File: src/rtl/pkt_out_stage.sv
// pkt_out_stage: 4-entry output FIFO with NetFPGA framing check, re-timed out_wr/out_rdy handshake.
// Define PKT_OUT_STAGE_STATS_EN to build the packet/word/error counters; otherwise they read 0.
module pkt_out_stage #(
  parameter int DATA_WIDTH = 64,
  parameter int CTRL_WIDTH = DATA_WIDTH / 8,
  parameter int CNT_WIDTH  = 16
) (
  input  logic                  clk,
  input  logic                  reset,
  input  logic [DATA_WIDTH-1:0] in_data,
  input  logic [CTRL_WIDTH-1:0] in_ctrl,
  input  logic                  in_wr,
  output logic                  in_rdy,
  output logic [DATA_WIDTH-1:0] out_data,
  output logic [CTRL_WIDTH-1:0] out_ctrl,
  output logic                  out_wr,
  input  logic                  out_rdy,
  input  logic                  stats_clr,
  output logic [CNT_WIDTH-1:0]  pkt_count,
  output logic [CNT_WIDTH-1:0]  word_count,
  output logic [7:0]            err_count,
  output logic [1:0]            frame_state
);

  typedef enum logic [1:0] {
    IDLE = 2'b00,
    HDR  = 2'b01,
    BODY = 2'b10,
    DROP = 2'b11
  } frame_t;

  // Assertion is immediate; release reaches the rest of the block two edges later.
  logic [1:0] rst_sync;
  logic       rst_n;

  always_ff @(posedge clk or negedge reset) begin
    if (!reset) rst_sync <= '0;
    else        rst_sync <= {rst_sync[0], 1'b1};
  end

  assign rst_n = rst_sync[1];

  logic [CTRL_WIDTH+DATA_WIDTH-1:0] mem [4];
  logic [1:0] wr_ptr, rd_ptr;
  logic [2:0] occ, occ_next;
  frame_t     state;
  logic       full, is_hdr, store, pop, eop, err;

  // A full FIFO rejects the write even if the head is popped in the same cycle.
  assign full     = (occ == 3'd4);
  assign is_hdr   = (in_ctrl != '0);
  assign pop      = (occ != 3'd0) && out_rdy;
  assign store    = in_wr && !full && (is_hdr || state == HDR || state == BODY);
  assign eop      = store && is_hdr && (state == BODY);
  assign err      = in_wr && (full || (state == IDLE && !is_hdr));
  assign occ_next = occ + {2'b00, store} - {2'b00, pop};

  assign frame_state = state;

  // Framing FSM: only words that reach the FIFO check (not full) move the state.
  always_ff @(posedge clk or negedge rst_n) begin
    if (!rst_n) begin
      state <= IDLE;
    end else if (in_wr && !full) begin
      case (state)
        IDLE:    state <= is_hdr ? HDR : DROP;
        HDR:     if (!is_hdr) state <= BODY;
        BODY:    if (is_hdr)  state <= IDLE;
        DROP:    if (is_hdr)  state <= HDR;
        default: state <= IDLE;
      endcase
    end
  end

  always_ff @(posedge clk or negedge rst_n) begin
    if (!rst_n) begin
      wr_ptr   <= '0;
      rd_ptr   <= '0;
      occ      <= '0;
      in_rdy   <= 1'b0;
      out_wr   <= 1'b0;
      out_data <= '0;
      out_ctrl <= '0;
    end else begin
      if (store) wr_ptr <= wr_ptr + 2'd1;
      if (pop) begin
        rd_ptr               <= rd_ptr + 2'd1;
        {out_ctrl, out_data} <= mem[rd_ptr];
      end
      out_wr <= pop;
      occ    <= occ_next;
      in_rdy <= (occ_next < 3'd3);
    end
  end

  // NOTE: storage is deliberately not reset; occupancy and pointers alone decide what is valid.
  always_ff @(posedge clk) begin
    if (store) mem[wr_ptr] <= {in_ctrl, in_data};
  end

`ifdef PKT_OUT_STAGE_STATS_EN
  logic [CNT_WIDTH-1:0] pkt_q, word_q;
  logic [7:0]           err_q;

  always_ff @(posedge clk or negedge rst_n) begin
    if (!rst_n) begin
      pkt_q  <= '0;
      word_q <= '0;
      err_q  <= '0;
    end else if (stats_clr) begin
      pkt_q  <= '0;
      word_q <= '0;
      err_q  <= '0;
    end else begin
      if (eop   && pkt_q  != '1) pkt_q  <= pkt_q  + CNT_WIDTH'(1);
      if (store && word_q != '1) word_q <= word_q + CNT_WIDTH'(1);
      if (err   && err_q  != '1) err_q  <= err_q  + 8'd1;
    end
  end

  assign pkt_count  = pkt_q;
  assign word_count = word_q;
  assign err_count  = err_q;
`else
  logic unused_stats;
  assign unused_stats = ^{stats_clr, eop, err};
  assign pkt_count    = '0;
  assign word_count   = '0;
  assign err_count    = '0;
`endif

endmodule
File: config.mk
export PLATFORM = ihp-sg13g2
export DESIGN_NAME = pkt_out_stage
export DESIGN_NICKNAME = d
export VERILOG_FILES = /design/src/rtl/pkt_out_stage.sv
export SDC_FILE = /design/constraint.sdc
export NUM_CORES = 1
export LEC_CHECK = 0
export BUFFER_PORTS_ARGS = -buffer_cell sg13g2_buf_4
export CORE_ASPECT_RATIO = 0.6
export CORE_MARGIN = 22
export CORE_UTILIZATION = 55
export DETAILED_ROUTE_END_ITERATION = 7
export PLACE_DENSITY = 0.85
export SLEW_MARGIN = 20
export SYNTH_ARGS = -nofsm -noshare
export SYNTH_HDL_FRONTEND = slang
export SYNTH_SLANG_ARGS = --single-unit
export TNS_END_PERCENT = 20
File: constraint.sdc
create_clock -name clk -period 2.5 [get_ports clk]
set_input_delay 0 -clock clk [delete_from_list [all_inputs] [get_ports clk]]
set_output_delay 0 -clock clk [all_outputs]
set_load 0.03 [all_outputs]
Word-level counts from Yosys, hierarchy flattened
Memories as Yosys holds them, arrays and structs flattened. A register that Yosys moved wholly into a read port is not among the register bits.
Cells that the tools add are included.
- add/sub/neg operators: 4
- magnitude comparators: 1
- eq/ne operators: 7
- mux-type cells: 7
- reduce and logical (&&, ||, !) cells: 11
- operator list (kind ; number):
    2-bit 2-to-1 mux ; 4
    2-bit one-hot mux with 4 select lines ; 1
    8-bit nonzero test ; 1
    2-bit != test (second input constant) ; 3
    2-bit by 1-bit adder with 2-bit output (second input constant) ; 2
    2-bit == test (second input constant) ; 2
    4-bit AND reduction ; 1
    3-bit by 1-bit adder with 3-bit output ; 1
    3-bit == test (second input constant) ; 1
    1-bit logical AND ; 3
    3-bit by 2-bit < comparator with 1-bit output (second input constant) ; 1
    3-bit nonzero test ; 1
    3-bit by 1-bit subtractor with 3-bit output ; 1
    2-bit by 1-bit == test with 1-bit output (second input constant) ; 1
    1-bit logical NOT ; 2
    2-bit logical NOT ; 1
    1-bit logical OR ; 2
    1-bit 2-to-1 mux ; 2
- flip-flop bits (word level): 13
- bits in writable memories: 288
- output and inout port bits: 116
- logic and storage cells: 38
- memories: 1
- memory list (memory ; depth ; width ; rd ports ; clocked after Yosys merged registers in ; wr ports ; RTL line ; source):
    mem ; 4 ; 72 ; 1 ; 1 ; 1 ; 43 ; logic [CTRL_WIDTH+DATA_WIDTH-1:0] mem [4];

Longest topological paths before layout
Gate-level depths: netlist (run 1).
- depth after elaboration: 7
- depth in mapped cells: 8

Worst setup path before layout (run 1)
No wires, ideal clock.
- kind: register -> register
- start point: register state[0], in the netlist frame_state[0]
- end point: memory mem[0][10] (netlist bit)
- arrival time: 1112 ps
- data required time: 2382 ps
- path slack: 1270 ps
- stages on the path, launching flop included: 9
- clock period less this slack: 1230 ps
- path through: dfrbpq_1 > xnor2_1 > nand3_1 > buf_4 > buf_16 > nand4_1 > buf_8 > buf_16 > mux2_1
- word-level cells in the longest chain between the ends: 6
- elaborated cells on any way between the ends: 7
- classes of those cells: 2 x eq/ne; 2 x mux; 3 x reduce/logical
- RTL lines (what ; RTL line ; source):
    start, declared ; 46 ; frame_t state;
    start signal, assigned ; 66 ; IDLE: state <= is_hdr ? HDR : DROP;
    2-bit by 1-bit == test with 1-bit output ; 53 ; assign store = in_wr && !full && (is_hdr || state == HDR || state == BODY);
    1-bit logical OR ; 53 ;
    1-bit logical OR * ; 53 ;
    1-bit logical AND * ; 53 ;
    1-bit 2-to-1 mux * ; 98 ; if (store) mem[wr_ptr] <= {in_ctrl, in_data};
    1-bit 2-to-1 mux (implied by the code) * ; 98 ;
    end, declared ; 43 ;
Mark *: on every way between the ends. The rest lies on a longest branch, timed or not.

Worst setup path after layout (run 1)
- start point: input port in_ctrl[4]
- end point: memory mem[2][31] (netlist bit)
- word-level cells in the longest chain between the ends: 6
- RTL lines (what ; RTL line ; source):
    start, declared ; 11 ; input logic [CTRL_WIDTH-1:0] in_ctrl,
    8-bit nonzero test ; 51 ; assign is_hdr = (in_ctrl != '0);
    1-bit logical OR (2 in series) ; 53 ;
    1-bit logical AND ; 53 ;
    1-bit 2-to-1 mux ; 98 ;
    1-bit 2-to-1 mux (implied by the code) ; 98 ;
Every way passes these cells.

==> results.sh, run 1 <==
export IMPL_crit_path_end_kind="register"
export IMPL_rsz0062_at_grt="no"
export IMPL_post_route_util_pct=70.2
export IMPL_cts_buffers_inserted=56
export IMPL_fanout_violations=0
export IMPL_firstDrtPassIters=5
export IMPL_cap_violations=0
export IMPL_antenna_found_initial=0
export IMPL_final_common_cell="dfrbpq_1"
export IMPL_drc_errors=0
export IMPL_worst_setup_path_type="in -> reg"
export IMPL_insertion_delay_ns=0.27
export IMPL_finalCriticalPeriod_ns=1.90
export IMPL_design_portCount=193
export IMPL_max_freq_mhz=526
export IMPL_hold_viol=0
export IMPL_yosysWarningCount=1
export IMPL_cts_clk_slew_worst_paths_ns=0.02
export IMPL_n_tap_cell=0
export IMPL_postRouteAntennaNets=0
export IMPL_area_growth_pct=26.0
export IMPL_min_period_over_period_pct=76.1
export IMPL_setup_viol=0
export IMPL_setup_tns_ns=0
export IMPL_port_buffer_count=151
export IMPL_dp_cells=1446
export IMPL_routedWlPerCell_um=32.8
export IMPL_arrival_ns=2.05
export IMPL_viasPerCell=5.68
export IMPL_cts_tree="done"
export IMPL_cts_sinks=373
export IMPL_final_cells=1579
export IMPL_totalWireLength_um=51700
export IMPL_grt_pass1_vias=10300
export IMPL_grt_max_degree=9
export IMPL_dp_hpwl_um=38700
export IMPL_rows=47
export IMPL_core_area_um2=53200
export IMPL_relSlewSlack_pct=80.3
export IMPL_die_w_um=344
export IMPL_drt_iter0_drc=292
export IMPL_combPwrFrac_pct=27.0
export IMPL_cts_hold_repair_buffers=75
export IMPL_p_leak_nw=1340
export IMPL_start_util_pct=55.7
export IMPL_die_h_um=224
export IMPL_metal3WireLength_um=23000
export IMPL_internal_power_w=0.0198
export IMPL_wl_metal4_um=336
export IMPL_vias=8965
export IMPL_synth_seq_cells=373
export IMPL_cts_repair_resized=0
export IMPL_diodes=0
export IMPL_post_cts_setup_buffer_count=0
export IMPL_sequentialPowerShare_pct=53.0
export IMPL_p_clk_share_pct=20.0
export IMPL_crit_required_ns=2.65
export IMPL_syn_area_per_cell_um2=30.7
export IMPL_gp_congestion=0.512
export IMPL_cts_buffer_depth=3
export IMPL_syn_area_um2=29700
export IMPL_fin_skew_ns=0.00530
export IMPL_nets=1656
export IMPL_switchingPower_w=0.00544
export IMPL_layout_common_cells="dfrbpq_1 (373), mux2_1 (361), tiehi (289)"
export IMPL_grt_first_pass_wirelength_um=79300
export IMPL_switching_share_pct=21.6
export IMPL_synth_cells=965
export IMPL_synth_cell_types=25
export IMPL_ys_seq_area_share_pct=61.6
export IMPL_critPathMaxFanout=8
export IMPL_track_usage_pct=8.77
export IMPL_hold_ws_ns=0.200
export IMPL_dieArea_um2=76900
export IMPL_drt_metal2_wl_um=28400
export IMPL_peakVddDrop_v=0.00528
export IMPL_h_tree_depth=3
export IMPL_gr_total_overflow=0
export IMPL_clockRootBuffer="buf_16"
export IMPL_final_layout_size_suffix_gt1_share_pct=15.1
export IMPL_hold_path_class="reg -> reg"
export IMPL_slew_viol_final=0
export IMPL_tightest_slew_ns=0.495
export IMPL_power_density_nw_per_um2=676
export IMPL_start_kind="primary input"
export IMPL_status="finished, final reports clean"
-- layer usage --
metal / up-vias / GRT usage (%) / share of wire [%]
Metal1: 4789 / - / -
Metal2: 4109 / 21.1 / 55
Metal3: 67 / 14.6 / 45
Metal4: 0 / 0 / 0.65
Metal5: - / 0 / 0
-- final cells by class --
| class | count | area (um^2) |
|---|---|---|
| clock buffer | 58 | 2610 |
| fill | 2085 | 15800 |
| inverter | 7 | 38.1 |
| multi-input combinational | 479 | 9790 |
| sequential | 373 | 18300 |
| tie | 329 | 2390 |
| timing repair buffer | 333 | 4270 |
-- cell usage after synthesis --
cell      instances  share of area, %
a21oi_1           8              0.24
a221oi_1          2             0.098
and3_2            1             0.043
and4_1            2             0.098
buf_1            51               1.2
buf_16            8               1.2
buf_2            16              0.49
buf_4             3              0.15
buf_8            26               2.1
dfrbpq_1        373                62
inv_1             7              0.13
mux2_1          361                22
mux4_1           72               9.3
nand2_1           3             0.073
nand2b_1          3             0.092
nand3_1           4              0.12
nand4_1           5              0.18
nor2_1            4             0.098
nor2b_1           3             0.092
nor3_1            1             0.031
nor4_2            2              0.15
o21ai_1           2             0.061
tiehi             1             0.024
tielo             1             0.024
xnor2_1           6              0.29
-- critical path, stage by stage --
cell and delay, ns:
dlygate4sd3_1 0.39, buf_4 0.10, nor4_2 0.23, nand3_1 0.27, nand4_1 0.26, buf_1 0.19, buf_2 0.19, buf_1 0.21
mux2_1 0.21
-- registers in the layout, indices dropped and copies added (netlist names) --
| signal | cells |
|---|---|
| mem | 288 |
| out_data | 64 |
| out_ctrl | 8 |
| occ | 3 |
| frame_state | 2 |
| rd_ptr | 2 |
| rst_sync | 2 |
| wr_ptr | 2 |
| in_rdy | 1 |
| out_wr | 1 |
-- through the flow --
step / cell area (um^2) / total power (W) / setup slack, ns
final: 37400 / 0.0253 / 0.599
after global routing: 37400 / 0.0262 / 0.445
after CTS: 37400 / 0.0254 / 0.619
after detailed placement: 33500 / 0.0202 / 0.660
after global placement: 33500 / 0.0199 / 0.684
after floorplan: 32000 / 0.0184 / 0.714
-- cells by family (layout without fill, tap and decap cells) --
logic type                Yosys count  in the layout  share of synthesized area [%]
AOI/OAI and AO/OA                  12             12                          0.404
buffers and inverters             111            398                           5.31
muxes                             433            433                           31.3
other                               2            329                         0.0490
xor gates and xnor gates            6              6                          0.294
DFF                               373            373                           61.6
and+or+nand+nor                    28             28                          0.979
-- worst paths after layout --
kind	to	cells past startpoint	from	slack, ns
worst max-delay path	mem[2][31]	9	in_ctrl[4]	0.60
worst min-delay path	rst_sync[1]	0	rst_sync[0]	0.20
worst max register to register	mem[0][56]	7	occ[1]	0.65
worst min register to register	rst_sync[1]	0	rst_sync[0]	0.20
max in group asynchronous	out_data[11]	2	rst_sync[1]	1.42
min in group asynchronous	rst_sync[0]	2	reset	0.29
-- power groups by stage --
stage	combinational (W)	sequential (W)	clock, W
final	0.00682	0.0134	0.00506
after CTS	0.00687	0.0134	0.00510
after floorplan	0.00488	0.0135	0
after global placement	0.00659	0.0133	0
after detailed placement	0.00674	0.0134	0
after global routing	0.00730	0.0136	0.00530
Note: power is estimated with default switching activity, not from simulation.
==> run 2, diff against run 1 <==
Settings changed: CORE_UTILIZATION 55 to 52.
Clock period 2.5 ns to 1.7 ns, I/O delays scaled along.
==> run 2 against run 1 <==
Compared with the run above: via count is essentially flat; flip-flop and latch count unchanged; count of clock-buffer cells in the layout stayed put.
==> results.sh, run 2 (synthesis results as in run 1) <==
export IMPL_insertion_delay_ns=0.28
export IMPL_grtUsagemetal2_pct=20.0
export IMPL_r2r_start="occ[1]"
export IMPL_antenna_found_initial=0
export IMPL_gr_total_overflow=0
export IMPL_fanout_violations=0
export IMPL_sequentialPowerShare_pct=52.8
export IMPL_hold_viol=0
export IMPL_hp_start="rst_sync[0]"
export IMPL_drc_errors=0
export IMPL_top_usage_layer="Metal2"
export IMPL_viasPerCell=5.64
export IMPL_dieArea_um2=80700
export IMPL_power_w=0.0372
export IMPL_die_h_um=229
export IMPL_worst_setup_path_type="in -> reg"
export IMPL_die_w_um=352
export IMPL_start_kind="primary input"
export IMPL_start_util_pct=53.0
export IMPL_p_leak_nw=1500
export IMPL_n_tap_cell=0
export IMPL_gp_congestion=0.496
export IMPL_globalRoutemetal4Util_pct=0
export IMPL_cts_repair_resized=0
export IMPL_grt_pass1_vias=10300
export IMPL_grt_use_metal3_pct=14.2
export IMPL_core_area_um2=55900
export IMPL_slowest_delay_ns=0.39
export IMPL_setup_viol=0
export IMPL_rows=48
export IMPL_internal_power_w=0.0292
export IMPL_critPathMaxFanout=8
export IMPL_final_common_cell="dfrbpq_1"
export IMPL_combPwrFrac_pct=27.2
export IMPL_fill_cells=2245
export IMPL_cts_buffers_inserted=56
export IMPL_fin_skew_ns=0.00588
export IMPL_design_portCount=193
export IMPL_postRouteAntennaNets=0
export IMPL_crit_required_ns=1.85
export IMPL_max_freq_mhz=633
export IMPL_slew_viol_final=0
export IMPL_diodes=0
export IMPL_relSlewSlack_pct=86.2
export IMPL_clockRootBuffer="buf_16"
export IMPL_layout_common_cells="dfrbpq_1 (372), mux2_1 (361), tiehi (289)"
export IMPL_grt_first_pass_wirelength_um=78100
export IMPL_status="finished, final reports clean"
export IMPL_drt_iter0_drc=278
export IMPL_power_density_nw_per_um2=988
export IMPL_cpMostUsedCell="buf_4"
export IMPL_setup_tns_ns=0
export IMPL_tightest_slew_ns=0.347
export IMPL_cap_violations=0
export IMPL_switchingPower_w=0.00797
export IMPL_grt_max_degree=9
export IMPL_switching_share_pct=21.4
export IMPL_port_buffer_count=151
export IMPL_peakVddDrop_v=0.00929
export IMPL_min_period_over_period_pct=92.9
export IMPL_h_tree_depth=3
export IMPL_finalCriticalPeriod_ns=1.58
export IMPL_cts_sinks=373
export IMPL_place_ws_ns=0.0717
export IMPL_hold_path_class="reg -> reg"
export IMPL_final_layout_size_suffix_gt1_share_pct=16.6
export IMPL_critPathBufInv=6
export IMPL_p_clk_share_pct=20.0
export IMPL_crit_path_end_kind="register"
export IMPL_track_usage_pct=8.40
export IMPL_area_growth_pct=26.9
export IMPL_arrival_ns=1.73
export IMPL_regMostFlops="mem"
export IMPL_largest_register_ff_count=288
export IMPL_cts_buffer_depth=3
export IMPL_routedWlPerCell_um=32.7
export IMPL_firstDrtPassIters=4
export IMPL_cp_slowest_cell="dlygate4sd3_1"
export IMPL_vias=8967
export IMPL_critical_path_top_delay_family="buffers and inverters"
export IMPL_reg_top3="mem x288, out_data x64, out_ctrl x8"
export IMPL_nets=1667
export IMPL_totalWireLength_um=52100
export IMPL_cts_tree="done"
export IMPL_cts_clk_slew_worst_paths_ns=0.02
export IMPL_worstPathCellList="dlygate4sd3_1 > buf_4 > nor4_2 > nand3_1 > buf_4 > nand4_1 > buf_4 > buf_2 > buf_1 > mux2_1"
export IMPL_cp_startpoint="in_ctrl[2]"
export IMPL_dp_hpwl_um=38900
export IMPL_fin_ws_ns=0.120
==> run 2: changes by cell type in the layout (fill, tap and decap cells not counted) <==
cell      previous run  this run
buf_1               81        67
dfrbpq_2             0         1
buf_2               23        35
buf_4              153       158
dfrbpq_1           373       372
buf_8                2        10
==> run 2: routing by layer <==
layer | part of all wire (%) | wire (um)
Metal5 | 0 | 0
Metal4 | 0.47 | 246
Metal3 | 45 | 23600
Metal2 | 54 | 28200
==> run 2: cell type report <==
type / count / area [um^2] / share of cell area [%]
Clock buffer: 58 / 2610 / 6.93
Inverter: 7 / 38.1 / 0.101
Multi-Input combinational cell: 479 / 9790 / 26.0
Sequential cell: 373 / 18300 / 48.6
Tie cell: 329 / 2390 / 6.34
Timing Repair Buffer: 344 / 4530 / 12.0
==> run 2: worst reg2reg max path, stage by stage, from the launching register on <==
cell	delay (ns)
dfrbpq_1	0.25
nor2_1	0.07
a21oi_1	0.24
nand4_1	0.30
buf_4	0.18
buf_1	0.22
mux2_1	0.19
==> run 2: power by group through the flow <==
stage          combinational (W)  clock (W)  sequential (W)
5_1_grt                   0.0108    0.00781          0.0200
2_1_floorplan            0.00718          0          0.0198
6_report                  0.0101    0.00744          0.0196
3_3_place_gp             0.00982          0          0.0196
3_5_place_dp              0.0100          0          0.0197
4_1_cts                   0.0102    0.00750          0.0197
==> run 2: through the flow <==
stage	util [%]	hold WS, ns	instances	instance area, um^2
floorplan	-	0.0970	1292	32000
global placement	60.4	0.176	1455	33800
detailed placement	60.4	0.178	1455	33800
CTS	67.3	0.201	1588	37600
global route	67.3	0.207	1590	37600
finish	67.3	0.197	1590	37600
==> run 2: what timing repair did <==
item	4_1_cts	5_1_grt
setup buffers	0	2
endpoints found under the setup margin	0	74
hold buffers	75	0
hold endpoints to repair	294	0
==> run 2: final timing paths <==
check                              end  slack, ns  cells past startpoint
setup / recovery            mem[0][17]       0.12                     10
hold / removal             rst_sync[1]       0.20                      0
setup reg to reg            mem[1][36]       0.12                      6
hold reg to reg            rst_sync[1]       0.20                      0
max in group asynchronous  out_data[1]       0.80                      2
min in group asynchronous  rst_sync[1]       0.27                      2
==> run 3, diff against run 2 <==
Settings changed: ABC_CLOCK_PERIOD_IN_PS set to 1700, PLACE_DENSITY 0.85 to 0.9.
==> run 3 against run 2 <==
Compared with the run above: fmax shrank 0.89%; via count grew 1.3%; power grew 0.27%; clock skew grew 0.0013 ns; sequential share of layout area is essentially flat; hold slack lost 0.0018 ns; critical path depth shrank 1; largest power group unchanged.
==> results.sh, run 3 (synthesis results as in run 1) <==
export IMPL_status="finished, final reports clean"
export IMPL_postRouteAntennaNets=0
export IMPL_cts_buffers_inserted=56
export IMPL_start_kind="primary input"
export IMPL_dieArea_um2=80700
export IMPL_core_area_um2=55900
export IMPL_hold_viol=0
export IMPL_cts_buffer_depth=3
export IMPL_place_area_um2=33800
export IMPL_rows=48
export IMPL_r2r_end="mem[2][12]"
export IMPL_power_density_nw_per_um2=991
export IMPL_dp_cells=1454
export IMPL_p_leak_nw=1500
export IMPL_track_usage_pct=8.67
export IMPL_cts_sinks=373
export IMPL_routedWlPerCell_um=33.7
export IMPL_firstDrtPassIters=4
export IMPL_cp_startpoint="in_ctrl[2]"
export IMPL_diodes=0
export IMPL_rsz0062_at_grt="no"
export IMPL_design_portCount=193
export IMPL_r2r_cells=6
export IMPL_max_freq_mhz=627
export IMPL_totalWireLength_um=53500
export IMPL_arrival_ns=1.75
export IMPL_port_buffer_count=151
export IMPL_area_growth_pct=26.9
export IMPL_grt_first_pass_wirelength_um=80900
export IMPL_setup_tns_ns=0
export IMPL_regMostFlops="mem"
export IMPL_insertion_delay_ns=0.27
export IMPL_start_util_pct=53.0
export IMPL_grt_pass1_vias=10400
export IMPL_die_h_um=229
export IMPL_die_w_um=352
export IMPL_worst_setup_path_type="in -> reg"
export IMPL_finalCriticalPeriod_ns=1.59
export IMPL_n_tap_cell=0
export IMPL_drc_errors=0
export IMPL_cts_tree="done"
export IMPL_fill_cells=2215
export IMPL_viasPerCell=5.72
export IMPL_relSlewSlack_pct=87.5
export IMPL_crit_path_end_kind="register"
export IMPL_endpoint="mem[2][12]"
export IMPL_reg_top3="mem x288, out_data x64, out_ctrl x8"
export IMPL_drt_iter0_drc=347
export IMPL_dp_hpwl_um=40600
export IMPL_fanout_violations=0
export IMPL_final_area_um2=37600
export IMPL_hold_path_class="reg -> reg"
export IMPL_crit_required_ns=1.85
export IMPL_r2r_start="occ[1]"
export IMPL_final_cells=1589
export IMPL_gp_congestion=0.494
export IMPL_slew_viol_final=0
export IMPL_ff2ff_setup_slack_ns=0.14
export IMPL_final_common_cell="dfrbpq_1"
export IMPL_layout_common_cells="dfrbpq_1 (372), mux2_1 (361), tiehi (289)"
export IMPL_largest_register_ff_count=288
export IMPL_critPathMaxFanout=8
export IMPL_tightest_slew_ns=0.314
export IMPL_nets=1666
export IMPL_final_layout_size_suffix_gt1_share_pct=16.4
export IMPL_min_period_over_period_pct=93.8
export IMPL_fin_skew_ns=0.00723
export IMPL_antenna_found_initial=0
export IMPL_cts_clk_slew_worst_paths_ns=0.02
export IMPL_h_tree_depth=3
export IMPL_gr_total_overflow=0
export IMPL_grt_max_degree=9
export IMPL_hold_ws_ns=0.195
export IMPL_clockRootBuffer="buf_16"
export IMPL_peakVddDrop_v=0.00754
export IMPL_vias=9084
export IMPL_cap_violations=0
export IMPL_setup_viol=0
-- run 3: cell types whose count changed in the layout (fill, tap and decap cells not counted) --
cell and delta:
buf_2 -7, buf_1 +4, and4_1 -1, and4_2 +1, buf_4 +3, buf_8 -1
-- run 3: final cells by class --
cell class	instances	area [um^2]	area share (%)
sequential	373	18300	48.6
multi-input combinational	479	9790	26.0
timing repair buffer	343	4520	12.0
clock buffer	58	2610	6.94
tie	329	2390	6.35
inverter	7	38.1	0.101
-- run 3: metal layers --
metal / wire, um / share of wire (%) / track usage (%)
Metal5: 0 / 0 / 0
Metal4: 569 / 1.1 / 0
Metal3: 23300 / 44 / 14.1
Metal2: 29600 / 55 / 21.4
-- run 3: critical path, stage by stage --
cell and delay (ns):
dlygate4sd3_1 0.40, buf_4 0.11, nor4_2 0.22, nand3_1 0.13
buf_4 0.11, nand4_1 0.08, buf_2 0.19, buf_1 0.27
mux2_1 0.22
-- run 3: what timing repair did --
item | in CTS | in global routing
hold buffers | 75 | 0
endpoints found under the hold margin | 294 | 0
endpoints found under the setup margin | 0 | 76
setup buffers | 0 | 2
gates resized for setup | 0 | 1
-- run 3: how the worst min path moves through the flow --
stage	from	end	slack [ns]	depth (start not counted)
4_1_cts	rst_sync[0]	rst_sync[1]	0.20	0
5_1_grt	rst_sync[0]	rst_sync[1]	0.20	0
3_3_place_gp	reset	rst_sync[1]	0.18	1
3_5_place_dp	reset	rst_sync[0]	0.18	1
6_report	rst_sync[0]	rst_sync[1]	0.20	0
2_1_floorplan	reset	rst_sync[0]	0.1	0
-- run 3: stage by stage --
step	power (W)	util, %	worst slack [ns]
floorplan	0.0270	-	0.470
global placement	0.0294	60.4	0.186
detailed placement	0.0299	60.4	0.119
CTS	0.0375	67.2	0.0520
global route	0.0387	67.3	0.0278
finish	0.0373	67.3	0.106
-- run 3: report_power, final --
part,total [W],switching [W],internal [W]
Sequential,0.0197,0.00168,0.0180
Combinational,0.0102,0.00387,0.00632
Clock,0.00742,0.00250,0.00492
Total,0.0373,0.00805,0.0292
